$ cat src/rtl/title_rect_ctrl.sv
// Title sprite controller: slides a fixed-column sprite down from above the
// screen, holds it, blinks it, then parks it at its resting row.
module title_rect_ctrl #(
    parameter int OBJECT_WIDTH_X  = 57,
    parameter int OBJECT_HEIGHT_Y = 30,
    parameter int TOP_X           = 291,
    parameter int FINAL_Y         = 100,
    parameter int SPEED_Y         = 4,
    parameter int HOLD_FRAMES     = 60,
    parameter int BLINK_FRAMES    = 64,
    parameter int BLINK_PERIOD    = 8
) (
    input  logic        clk,
    input  logic        resetN,
    input  logic        startOfFrame,
    input  logic [10:0] pixelX,
    input  logic [10:0] pixelY,
    input  logic        start,
    input  logic        skip,
    output logic [10:0] offsetX,
    output logic [10:0] offsetY,
    output logic        InsideRectangle,
    output logic        titleDone
);

    typedef enum logic [2:0] {
        IDLE,
        SLIDE,
        HOLD,
        BLINK,
        DONE
    } state_t;

    localparam int CNT_MAX = (HOLD_FRAMES > BLINK_FRAMES) ? HOLD_FRAMES : BLINK_FRAMES;
    localparam int CW      = $clog2(CNT_MAX + 1);
    localparam int BB      = $clog2(BLINK_PERIOD);

    localparam logic signed [11:0] START_Y  = 12'(-OBJECT_HEIGHT_Y);
    localparam logic signed [11:0] FINAL_S  = 12'(FINAL_Y);
    localparam logic signed [11:0] SPEED_S  = 12'(SPEED_Y);
    localparam logic signed [11:0] HEIGHT_S = 12'(OBJECT_HEIGHT_Y);
    localparam logic [10:0]        X_LO     = 11'(TOP_X);
    localparam logic [10:0]        X_HI     = 11'(TOP_X + OBJECT_WIDTH_X);
    localparam logic [CW-1:0]      HOLD_LAST  = CW'(HOLD_FRAMES - 1);
    localparam logic [CW-1:0]      BLINK_LAST = CW'(BLINK_FRAMES - 1);

    state_t                state_q, state_d;
    logic signed [11:0]    top_y_q, top_y_d;
    logic [CW-1:0]         cnt_q, cnt_d;
    logic [10:0]           off_x_q, off_x_d;
    logic [10:0]           off_y_q, off_y_d;
    logic                  inside_q, inside_d;

    logic signed [11:0]    step_y;
    logic signed [11:0]    py_s;
    logic signed [11:0]    rel_y;
    logic                  visible;
    logic                  in_x;
    logic                  in_y;

    assign step_y = top_y_q + SPEED_S;

    always_comb begin
        state_d = state_q;
        top_y_d = top_y_q;
        cnt_d   = cnt_q;
        if (skip) begin
            state_d = DONE;
            top_y_d = FINAL_S;
            cnt_d   = '0;
        end else begin
            unique case (state_q)
                IDLE, DONE: begin
                    // A frame pulse alongside start only loads; motion begins next frame.
                    if (start) begin
                        state_d = SLIDE;
                        top_y_d = START_Y;
                        cnt_d   = '0;
                    end
                end
                SLIDE: begin
                    if (startOfFrame) begin
                        if (step_y >= FINAL_S) begin
                            state_d = HOLD;
                            top_y_d = FINAL_S;
                            cnt_d   = '0;
                        end else begin
                            top_y_d = step_y;
                        end
                    end
                end
                HOLD: begin
                    if (startOfFrame) begin
                        if (cnt_q == HOLD_LAST) begin
                            state_d = BLINK;
                            cnt_d   = '0;
                        end else begin
                            cnt_d = cnt_q + CW'(1);
                        end
                    end
                end
                BLINK: begin
                    if (startOfFrame) begin
                        if (cnt_q == BLINK_LAST) begin
                            state_d = DONE;
                            cnt_d   = '0;
                        end else begin
                            cnt_d = cnt_q + CW'(1);
                        end
                    end
                end
                default: begin
                    state_d = IDLE;
                end
            endcase
        end
    end

    always_comb begin
        visible = 1'b1;
        if (state_q == IDLE) begin
            visible = 1'b0;
        end else if (state_q == BLINK) begin
            visible = ~cnt_q[BB];
        end
    end

    // Signed row compare lets rows above the screen clip cleanly.
    assign py_s  = {1'b0, pixelY};
    assign rel_y = py_s - top_y_q;
    assign in_x  = (pixelX >= X_LO) && (pixelX < X_HI);
    assign in_y  = (py_s >= top_y_q) && (py_s < (top_y_q + HEIGHT_S));

    always_comb begin
        inside_d = visible && in_x && in_y;
        off_x_d  = '0;
        off_y_d  = '0;
        if (inside_d) begin
            off_x_d = pixelX - X_LO;
            off_y_d = rel_y[10:0];
        end
    end

    always_ff @(posedge clk or posedge resetN) begin
        if (resetN) begin
            state_q  <= IDLE;
            top_y_q  <= START_Y;
            cnt_q    <= '0;
            off_x_q  <= '0;
            off_y_q  <= '0;
            inside_q <= 1'b0;
        end else begin
            state_q  <= state_d;
            top_y_q  <= top_y_d;
            cnt_q    <= cnt_d;
            off_x_q  <= off_x_d;
            off_y_q  <= off_y_d;
            inside_q <= inside_d;
        end
    end

    assign offsetX         = off_x_q;
    assign offsetY         = off_y_q;
    assign InsideRectangle = inside_q;
    assign titleDone       = (state_q == DONE);

endmodule

$ cat config.mk
export PLATFORM = ihp-sg13g2
export DESIGN_NAME = title_rect_ctrl
export DESIGN_NICKNAME = d
export VERILOG_FILES = /design/src/rtl/title_rect_ctrl.sv
export SDC_FILE = /design/constraint.sdc
export NUM_CORES = 1
export LEC_CHECK = 0
export ABC_AREA = 1
export BUFFER_PORTS_ARGS = -buffer_cell sg13g2_buf_4
export CAP_MARGIN = 0
export CORE_MARGIN = 22
export CORE_UTILIZATION = 35
export CTS_BUF_LIST = sg13g2_buf_8
export DETAILED_ROUTE_END_ITERATION = 12
export GPL_ROUTABILITY_DRIVEN = 0
export PLACE_DENSITY = 0.53
export SYNTH_ARGS = -nofsm -noshare
export SYNTH_HDL_FRONTEND = slang
export SYNTH_SLANG_ARGS = --single-unit
$ cat constraint.sdc
create_clock -name clk -period 1.43 [get_ports clk]
set_input_delay 0.143 -clock clk [delete_from_list [all_inputs] [get_ports clk]]
set_output_delay 0.143 -clock clk [all_outputs]
set_load 0.05 [all_outputs]
After elaboration in Yosys (flattened, before gate mapping). Cells that the tools add are included.

$add $sub $neg: 5. $lt $le $gt $ge: 5. Equal/unequal tests: 13. Multiplexer cells: 27. Bitwise operators: 1. Reduce and logical (&&, ||, !) cells: 11.

Operators with widths (number): 2-to-1 mux 7 bit (8); 2-to-1 mux 12 bit (4); one-hot mux 7 bit (4 select lines) (1); 2-to-1 mux 3 bit (8); one-hot mux 12 bit (2 select lines) (1); 2-to-1 mux 11 bit (2); inequality test 3 bit, second input constant (7); equality test 7 x 6 -> 1 bit, second input constant (2); adder 12 x 4 -> 12 bit, second input constant (1); adder 12 x 6 -> 12 bit, second input constant (1); >= comparator 12 bit (1); >= comparator 12 x 8 -> 1 bit, second input constant (1); less-than comparator 12 bit (1); one-hot mux 3 bit (4 select lines) (1); >= comparator 11 x 9 -> 1 bit, second input constant (1); less-than comparator 11 x 9 -> 1 bit, second input constant (1); subtractor 11 bit (1); subtractor 11 x 9 -> 11 bit, second input constant (1); adder 7 x 1 -> 7 bit, second input constant (1); AND reduction 7 bit (1); equality test 3 x 2 -> 1 bit, second input constant (2); AND reduction 6 bit (1); nonzero test 5 bit (1); logical AND 1 bit (4); 8 further kinds (9).

Register bits: 45. Input bits: 27. Output and inout bits: 24. Logic and storage cells: 68.

Depth between registers and ports, before layout. Gate-level depths: netlist of run 1.

Depth after elaboration: 6. Depth in mapped cells: 16. Gate-level depth less buffers: 16.

Worst setup path before layout of run 1. Ideal clock, no wire load.

Path type: register to register. From: register top_y_q[2]. To: register off_y_q[2] (netlist: offsetY[2]). Library setup time: 130 ps. Arrival: 1180 ps. Data required time: 1300 ps. Setup slack: 120 ps. Cell stages (with the launch flop): 14. Buffers on the path: 1. Clock period less this slack: 1310 ps. Cells stage by stage: dfrbpq_1 inv_4 nand2_2 nor2_2 nand2_2 nand3_1 nor2_2 nand2_2 xnor2_1 nor2_1 nor4_2 nand2_2 buf_4 nor3_1.

Word-level cells in the longest chain between the ends: 5. Elaborated cells between the ends (all ways): 7. Classes of those cells: add/sub: 2; order compare: 2; mux: 1; reduce/logical: 2.

Ends and longest elaborated chain: start: declaration (line 48) `logic signed [11:0] top_y_q, top_y_d;`; start signal: assignment (line 154) `top_y_q <= top_y_d;`; adder 12 x 6 -> 12 bit (line 132) `assign in_y = (py_s >= top_y_q) && (py_s < (top_y_q + HEIGHT_S));`; less-than comparator 12 bit (line 132); logical AND 1 bit (line 132); logical AND 1 bit (line 135) `inside_d = visible && in_x && in_y;`; 2-to-1 mux 11 bit * (line 138) `if (inside_d) begin`; via off_y_d[2] (line 51) `logic [10:0] off_y_q, off_y_d;`; end signal: assignment (line 157) `off_y_q <= off_y_d;`; end: declaration (line 51).

The timed path passes the listed nets; every way through them passes the cells marked *. A chain may end at the register's enable or synchronous reset.

Worst setup path in the final report of run 1.
From: register top_y_q[2]. To: register off_x_q[3] (netlist: offsetX[3]).

Word-level cells in the longest chain between the ends: 5. Elaborated cells between the ends (all ways): 6. Classes of those cells: add/sub: 1; order compare: 2; mux: 1; reduce/logical: 2.

Ends and longest elaborated chain: adder 12 x 6 -> 12 bit (line 132); less-than comparator 12 bit (line 132); logical AND 1 bit * (line 132); logical AND 1 bit * (line 135); 2-to-1 mux 11 bit * (line 138); via off_x_d[3] (line 50) `logic [10:0] off_x_q, off_x_d;`; end signal: assignment (line 149) `off_x_q <= '0;`; end signal: assignment (line 156) `off_x_q <= off_x_d;`; end: declaration (line 50).

Marked as above.

==> impl_metrics.csv, run 1 <==
group,metric,value,unit
synth,synth_most_common_cell,"nand2_1",
finish,drive_gt1_share,27.8,%
sta,relSlewSlack,88.2,%
die,die_area,23200,µm²
sta,hold_viol_final,0,
synth,synth_seq_cells,33,
placement,port_buffers,39,
run_status,status,"completed",
worst_setup_path,path_class,"reg2reg",
route,drt-pass1-iter-count,4,
clocking,worstSkewPairLatency,0.17,ns
synth,syn_area_per_cell,12.8,µm²
global_route,grt_max_degree,9,
synth,synthDistinctLibCells,30,
route,vias,2192,
synth,yosysTopAreaCell,"dfrbpq_1",
global_route,grt_pass1_wl,13100,µm
route,vias_per_cell,5.26,
sta,max_freq,704,MHz
sta,skew,0.00169,ns
worst_setup_path,path_max_fanout,4,
clocking,ctsHoldBuffers,0,
die,start_util,35.9,%
flow_run,drv_cap,0,
sta,layout_min_cycle_time,1.42,ns
worst_setup_path,cp.required,1.47,ns
global_route,grt_pass1_vias,2283,
placement,pre_cts_ws,-0.0727,ns
sta,drv_fanout,0,
finish,syn2layout_area_growth,33.2,%
clocking,cts_made_buffers,9,
global_route,grt.overflow.total,0,
route,drcViolationCount,0,
power,ir_drop,13.8,mV
die,tapCellCount,0,
clocking,htree_levels,3,
die,io_pins,51,
synth,synth_area_leaders,"dfrbpq_1 (39%), nand2_1 (12%), xnor2_1 (5.3%), inv_1 (4.8%), nor2_1 (4.8%)",
die,core,11400,µm²
synth,syn_inst,319,
global_route,antenna_found_initial,0,
route,wl_per_cell,20.0,µm
worst_setup_path,cp-end-kind,"flip-flop",
placement,dp_hpwl,6690,µm
route,drt-total-wl,8340,µm
clocking,clkSinkCount,33,
synth,ys.flop_type,"dfrbpq_1",
sta,setup_viol,0,
min_path,hp-class,"in2reg",
power,p_leak,396,nW
synth,ys_seq_area_share,39.4,%
sta,rsz0062_at_grt,"yes",
die,die-height,152,µm
die,chipWidth,152,µm
finish,postLayoutCellArea,5460,µm²
sta,setup_ws,0.00870,ns
finish,diodes,0,
worst_setup_path,cp.arrival,1.46,ns
sta,min_period_over_period,99.4,%
worst_setup_path,cp-start-kind,"flip-flop",
route,drtIter0Drc,95,
finish,fin_nets,439,
synth,syn_area,4100,µm²
power,power.density,770,nW/µm²
synth,synth_common_cells,"nand2_1 (68), inv_1 (36), dfrbpq_1 (33)",
synth,netlist.area_leader.share,39.4,%
placement,dpl_cell_area,4840,µm²
clocking,cts-root-buf,"buf_8",
sta,worstMarginPinSlew,0.297,ns
sta,slew_violations,0,
die,num_rows,28,
synth,yosysWarnings,1,
global_route,grtUsageTotal,4.91,%
clocking,cts_tree,"done",
clocking,clk_pin_slew,0.03,ns
route,ant_nets,0,
clocking,cts_buffer_depth,2,
-- routing by layer --
| layer | global-route usage [%] | share of wire [%] | routed length, µm |
|---|---|---|---|
| Metal5 | 0 | 0 | 0 |
| Metal4 | 0 | 0.56 | 47 |
| Metal3 | 8.45 | 47 | 3920 |
| Metal2 | 11.5 | 52 | 4370 |
-- logic make-up after synthesis --
| logic type | after synthesis | share of synthesized area, % |
|---|---|---|
| AOI/OAI and AO/OA | 45 | 10.5 |
| xor gates and xnor gates | 16 | 5.67 |
| buffers and inverters | 55 | 8.99 |
| DFF | 33 | 39.4 |
| muxes | 1 | 0.443 |
| other | 1 | 0.177 |
| and+or+nand+nor | 168 | 34.8 |
-- worst paths after layout --
| kind | endpoint | start | slack [ns] | cells after the start |
|---|---|---|---|---|
| max in group asynchronous | offsetY[3] | resetN | 0.73 | 4 |
| hold reg to reg | cnt_q[5] | cnt_q[5] | 0.32 | 2 |
| setup / recovery | offsetX[3] | top_y_q[2] | 0.009 | 13 |
| setup reg to reg | offsetX[3] | top_y_q[2] | 0.009 | 13 |
| hold / removal | offsetX[0] | pixelX[0] | 0.12 | 2 |
| min in group asynchronous | cnt_q[4] | resetN | 0.35 | 2 |
-- sequential cells by signal, indices dropped and copies added (netlist names) --
name / cells
top_y_q: 11
cnt_q: 7
offsetX: 6
offsetY: 5
state_q: 3
InsideRectangle: 1
-- cells in the final DEF (no fill, tap or decap), drive strengths merged --
master / instances
a21o: 1
a21oi: 17
a221oi: 1
a22oi: 8
buf: 95
dfrbpq: 33
inv: 48
mux2: 1
nand2: 82
nand2b: 4
nand3: 13
nand3b: 1
nand4: 3
nor2: 34
nor2b: 6
nor3: 22
nor4: 2
o21ai: 18
or3: 1
tielo: 11
xnor2: 15
xor2: 1
-- power by group --
part	switching (W)	internal [W]
Sequential	0.000134	0.00150
Clock	0.000271	0.000476
Combinational	0.00102	0.000801
-- critical path, cell delays in order, from the launching register on --
cell      delay [ns]
dfrbpq_2        0.21
inv_4           0.04
nand2_2         0.04
nor2_2          0.04
nand2_2         0.04
nand3_1         0.13
nor2_2          0.11
nand2_2         0.06
xnor2_1         0.11
nor2_2          0.08
nor4_2          0.14
nand2_2         0.11
buf_8           0.10
nor3_2          0.09
-- per-stage QoR --
stage	setup TNS [ns]	hold WS [ns]	utilization (%)	std cells	total power, W
6_report	0	0.124	47.8	417	0.00420
5_1_grt	-1.04	0.113	47.8	417	0.00449
4_1_cts	0	0.118	44.7	402	0.00386
3_5_place_dp	-0.667	0.298	42.3	385	0.00307
3_3_place_gp	-0.300	0.298	42.3	385	0.00307
2_1_floorplan	0	0.202	-	329	0.00269
-- area by class of cell --
cell class / instances / area (µm²)
Fill cell: 739 / 5970
Multi-Input combinational cell: 230 / 2240
Sequential cell: 33 / 1620
Timing Repair Buffer: 86 / 1030
Inverter: 41 / 236
Clock buffer: 9 / 212
Tie cell: 11 / 79.8
Clock inverter: 7 / 38.1
-- what timing repair did --
item	in CTS	in global routing
pin swaps	0	14
resized for setup	5	40
endpoints found under the setup margin	15	24
setup buffers	1	15
Power figures use the tool's default switching activity.
==> inputs of run 2 (changes only) <==
--- a/config.mk
+++ b/config.mk
@@ -13,6 +13,7 @@
 export CTS_BUF_LIST = sg13g2_buf_8
 export DETAILED_ROUTE_END_ITERATION = 12
 export GPL_ROUTABILITY_DRIVEN = 0
+export GPL_TIMING_DRIVEN = 0
 export PLACE_DENSITY = 0.53
 export SYNTH_ARGS = -nofsm -noshare
 export SYNTH_HDL_FRONTEND = slang
==> impl_metrics.csv, run 2 (synthesis results as in run 1) <==
group,metric,value,unit
run_status,status,"finished with violations",
run_status,violations,"setup timing",
clocking,cts_tree,"done",
die,die_area,23200,µm²
die,chipWidth,152,µm
worst_setup_path,regToRegSetupSlack,-0.007,ns
worst_setup_path,r2r_start,"top_y_q[3]",
clocking,ctsHoldBuffers,0,
die,tapCellCount,0,
clocking,htree_levels,3,
clocking,cts_buffer_depth,2,
worst_setup_path,r2r_cells,14,
die,die-height,152,µm
route,drcViolationCount,0,
sta,layout_min_cycle_time,1.44,ns
sta,drv_fanout,0,
finish,final_cell_mix,"nand2_1 (57), buf_1 (47), inv_1 (43)",
global_route,metal4_usage,0,%
placement,port_buffers,39,
min_path,hp-class,"in2reg",
finish,syn2layout_area_growth,37.2,%
clocking,cts_made_buffers,9,
global_route,grt.overflow.total,0,
clocking,clkSinkCount,33,
worst_setup_path,path_max_fanout,8,
route,drt-pass1-iter-count,4,
global_route,grt_max_degree,9,
route,drtIter0Drc,99,
finish,regMostFlops,"top_y_q",
min_path,hold_path_end,"offsetX[0]",
flow_run,drv_cap,0,
route,vias,2192,
finish,final_common_cell,"nand2_1",
die,core,11400,µm²
placement,dp_hpwl,6750,µm
worst_setup_path,cp-end-kind,"flip-flop",
min_path,hold_start,"pixelX[0]",
global_route,gr-max-usage-layer,"Metal2",
finish,drive_gt1_share,29.3,%
clocking,worstSkewPairLatency,0.17,ns
sta,setup_ws,-0.00704,ns
finish,fin_nets,449,
finish,largest_reg_flops,11,
sta,worstMarginPinSlew,0.315,ns
sta,setup_viol,4,
worst_setup_path,cp.required,1.47,ns
global_route,grt.metal2_usage,12.7,%
finish,final_util,49.2,%
clocking,clk_pin_slew,0.03,ns
sta,skew,0.00374,ns
finish,diodes,0,
worst_setup_path,path_class,"reg2reg",
global_route,use_metal3,8.20,%
worst_setup_path,cp.arrival,1.48,ns
worst_setup_path,cp-start-kind,"flip-flop",
global_route,grt_pass1_wl,13400,µm
sta,slew_violations,0,
min_path,min_path_cells,2,
clocking,cts-root-buf,"buf_8",
power,p_leak,391,nW
sta,relSlewSlack,87.4,%
placement,pre_cts_ws,-0.334,ns
sta,min_period_over_period,100,%
sta,hold_viol_final,0,
global_route,antenna_found_initial,0,
die,start_util,35.9,%
power,ir_drop,11.7,mV
die,num_rows,28,
power,power.density,774,nW/µm²
sta,rsz0062_at_grt,"yes",
global_route,grtUsageTotal,5.10,%
route,drt-total-wl,8520,µm
power,power.total,0.00435,W
finish,fin_cells,427,
placement,post-place-cells,377,
route,wl_per_cell,19.9,µm
sta,max_freq,696,MHz
global_route,grt_pass1_vias,2217,
sta,hold_ws,0.124,ns
worst_setup_path,r2r-end,"offsetX[5]",
die,io_pins,51,
route,ant_nets,0,
route,vias_per_cell,5.13,
run 2: what timing repair did:
action / in CTS / in global routing
hold endpoints to repair: 0 / 0
endpoints found under the setup margin: 23 / 29
setup buffers: 24 / 12
gates resized for setup: 32 / 24
pin swaps: 9 / 15
run 2: report_power, final:
| part | internal, W | switching (W) |
|---|---|---|
| combinational | 0.000903 | 0.00106 |
| clock | 0.000476 | 0.000270 |
| sequential | 0.00150 | 0.000146 |
| total | 0.00288 | 0.00147 |
run 2: final cells by class:
class                           count  area [µm²]
Clock inverter                      7        38.1
Sequential cell                    33        1630
Clock buffer                        9         212
Tie cell                           11        79.8
Buffer                             14         151
Multi-Input combinational cell    230        2270
Inverter                           41         240
Timing Repair Buffer               82        1010
Fill cell                         711        5810
run 2: per-layer routing:
layer   wire, µm  share of wire [%]  vias up
Metal1         -                  -     1251
Metal2      4610                 54      915
Metal3      3790                 44       26
Metal4       117                1.4        0
Metal5         0                  0        -
run 2: how the worst max path moves through the flow:
stage                           from    endpoint  slack [ns]  depth (start not counted)
after floorplan           top_y_q[2]  offsetY[2]        0.12                         13
after global placement    top_y_q[2]  offsetX[5]       -0.16                         13
after detailed placement  top_y_q[2]  offsetX[5]       -0.33                         14
after CTS                 top_y_q[2]  offsetX[3]       -0.01                         15
after global routing        cnt_q[0]  state_q[1]       -0.12                          8
final                     top_y_q[3]  offsetX[5]      -0.007                         14
run 2: worst max-delay path, stage by stage, from the launching register on:
cell      delay (ns)
dfrbpq_2        0.21
buf_1           0.09
nor2_2          0.04
nand2_2         0.05
nand3_1         0.12
nor2_2          0.09
nand2_2         0.06
xnor2_1         0.11
buf_1           0.11
nand2_2         0.04
o21ai_1         0.06
a21oi_2         0.08
buf_8           0.10
buf_16          0.08
nor3_2          0.08
run 2: stage by stage:
stage / cell area, µm² / setup TNS [ns]
floorplan: 4170 / 0
global placement: 4740 / -1.73
detailed placement: 4800 / -4.19
CTS: 5430 / -0.0287
global route: 5620 / -1.66
finish: 5620 / -0.0117
==> inputs of run 3 (changes only) <==
--- a/config.mk
+++ b/config.mk
@@ -9,12 +9,13 @@
 export BUFFER_PORTS_ARGS = -buffer_cell sg13g2_buf_4
 export CAP_MARGIN = 0
 export CORE_MARGIN = 22
-export CORE_UTILIZATION = 35
+export CORE_UTILIZATION = 30
 export CTS_BUF_LIST = sg13g2_buf_8
 export DETAILED_ROUTE_END_ITERATION = 12
 export GPL_ROUTABILITY_DRIVEN = 0
 export GPL_TIMING_DRIVEN = 0
-export PLACE_DENSITY = 0.53
+export PLACE_DENSITY = 0.46
+export SKIP_LAST_GASP = 1
 export SYNTH_ARGS = -nofsm -noshare
 export SYNTH_HDL_FRONTEND = slang
 export SYNTH_SLANG_ARGS = --single-unit
==> impl_metrics.csv, run 3 (synthesis results as in run 1) <==
group,metric,value,unit
run_status,status,"finished with violations",
run_status,violations,"setup timing",
global_route,grtUsageTotal,4.85,%
sta,layout_min_cycle_time,1.47,ns
min_path,min_path_cells,2,
clocking,clk_pin_slew,0.03,ns
worst_setup_path,crit_path_frequent_cell,"buf_1",
die,start_util,31.0,%
die,io_pins,51,
route,drtIter0Drc,67,
sta,setup_viol,11,
clocking,htree_levels,3,
worst_setup_path,cp.arrival,1.51,ns
sta,rsz0062_at_grt,"yes",
sta,skew,0.00283,ns
route,vias,2276,
worst_setup_path,cp-start-kind,"flip-flop",
die,die_area,25900,µm²
finish,final_common_cell,"buf_1",
power,power.internal,0.00291,W
clocking,cts_tree,"done",
flow_run,drv_cap,0,
worst_setup_path,worst-path-buf-inv,12,
sta,tns,-0.130,ns
placement,dp_hpwl,6830,µm
finish,largest_reg_flops,11,
die,num_rows,30,
worst_setup_path,cp_top_family,"buffers and inverters",
die,tapCellCount,0,
worst_setup_path,path_class,"reg2reg",
die,chipWidth,161,µm
die,die-height,161,µm
min_path,hold_path_end,"offsetX[0]",
power,switching_power,0.00150,W
worst_setup_path,crit_chain,"xnor2_1 -> buf_1 -> buf_1 -> buf_1 -> buf_1 -> buf_1 -> buf_1 -> buf_1 -> buf_1 -> buf_1 -> buf_1 -> buf_1 -> buf_1 -> a21oi_1 -> nand2b_1 -> nor3_2",
worst_setup_path,cp-end-kind,"flip-flop",
route,drt-total-wl,9190,µm
worst_setup_path,max_stage_delay,0.21,ns
finish,seqCellArea,1630,µm²
finish,fillCellCount,867,
power,power_frac_comb,45.4,%
worst_setup_path,r2r_cells,16,
placement,port_buffers,39,
sta,hold_viol_final,0,
power,pwr-share-clk,17.2,%
worst_setup_path,cp.required,1.47,ns
power,swShare,34.0,%
worst_setup_path,r2r-end,"offsetY[3]",
clocking,cts_buffer_depth,2,
worst_setup_path,slowest_stage,"dfrbpq_2",
clocking,clkSinkCount,33,
sta,worstMarginPinSlew,0.275,ns
clocking,ctsHoldBuffers,0,
power,ir_drop,8.99,mV
finish,diodes,0,
route,ant_nets,0,
power,seq_power_share,37.4,%
global_route,grt_pass1_vias,2325,
sta,slew_violations,0,
worst_setup_path,path_max_fanout,5,
worst_setup_path,r2r_start,"top_y_q[3]",
global_route,grt_pass1_wl,14100,µm
clocking,cts_made_buffers,9,
finish,syn2layout_area_growth,40.6,%
worst_setup_path,critical_path_depth,16,
power,power.density,765,nW/µm²
sta,drv_fanout,0,
global_route,antenna_found_initial,0,
min_path,hold_start,"pixelX[0]",
route,drcViolationCount,0,
sta,max_freq,682,MHz
global_route,grt.overflow.total,0,
route,drt-pass1-iter-count,4,
sta,min_period_over_period,103,%
sta,setup_ws,-0.0372,ns
clocking,worstSkewPairLatency,0.17,ns
finish,regMostFlops,"top_y_q",
min_path,hp-class,"in2reg",
finish,multi_input_area,2260,µm²
route,wl_per_cell,20.6,µm
die,core,13200,µm²
route,vias_per_cell,5.09,
worst_setup_path,crit_start,"top_y_q[3]",
finish,final_util,43.6,%
global_route,grt_max_degree,9,
finish,drive_gt1_share,28.0,%
worst_setup_path,regToRegSetupSlack,-0.04,ns
sta,relSlewSlack,89.0,%
power,p_leak,493,nW
clocking,cts-root-buf,"buf_8",
finish,final_cell_mix,"buf_1 (64), nand2_1 (60), inv_1 (43)",
finish,fin_nets,469,
[run 3: cell count changes in the layout (fill, tap and decap cells not counted), sizes merged]
cell  before  now
buf      105  125
[run 3: what timing repair did]
| item | CTS | global route |
|---|---|---|
| pin swaps | 10 | 18 |
| gates resized for setup | 25 | 30 |
| setup endpoints to repair | 27 | 32 |
| setup buffers | 30 | 30 |
[run 3: worst max path at each step]
stage,end,slack [ns]
floorplan,offsetY[2],0.12
global placement,offsetX[5],-0.19
detailed placement,offsetX[5],-0.35
CTS,offsetX[3],-0.04
global route,state_q[1],-0.15
finish,offsetY[3],-0.04
[run 3: worst register-to-register path, stage by stage, from the launching register on]
cell      delay, ns
dfrbpq_2       0.21
xnor2_1        0.11
buf_1          0.09
buf_1          0.06
buf_1          0.07
buf_1          0.07
buf_1          0.06
buf_1          0.06
buf_1          0.07
buf_1          0.07
buf_1          0.07
buf_1          0.07
buf_1          0.06
buf_1          0.06
a21oi_1        0.03
nand2b_1       0.10
nor3_2         0.09
[run 3: layout make-up]
class	count	area share (%)
clock buffer	9	3.68
timing repair buffer	102	20.0
buffer	14	2.61
tie	11	1.39
clock inverter	7	0.661
sequential	33	28.2
multi-input combinational	230	39.2
inverter	41	4.16
[run 3: power by group through the flow]
stage               logic [W]  registers, W  clock network [W]
CTS                   0.00167       0.00164           0.000769
detailed placement    0.00141       0.00165                  0
floorplan             0.00108       0.00161                  0
global route          0.00223       0.00167           0.000809
finish                0.00200       0.00165           0.000758
global placement      0.00138       0.00165                  0
[run 3: layer usage]
layer | vias to the layer above | wire length (µm) | global-route usage (%)
Metal1 | 1298 | - | -
Metal3 | 14 | 4100 | 7.99
Metal2 | 964 | 5040 | 11.9
Metal4 | 0 | 49 | 0
Metal5 | - | 0 | 0
[run 3: metrics by stage]
| step | cell area [µm²] | instances | hold slack, ns | power, W | setup WS [ns] |
|---|---|---|---|---|---|
| after floorplan | 4170 | 329 | 0.202 | 0.00269 | 0.120 |
| after global placement | 4740 | 368 | 0.295 | 0.00303 | -0.188 |
| after detailed placement | 4800 | 377 | 0.293 | 0.00306 | -0.347 |
| after CTS | 5370 | 422 | 0.103 | 0.00408 | -0.0366 |
| after global routing | 5760 | 447 | 0.0961 | 0.00471 | -0.150 |
| final | 5760 | 447 | 0.118 | 0.00441 | -0.0372 |
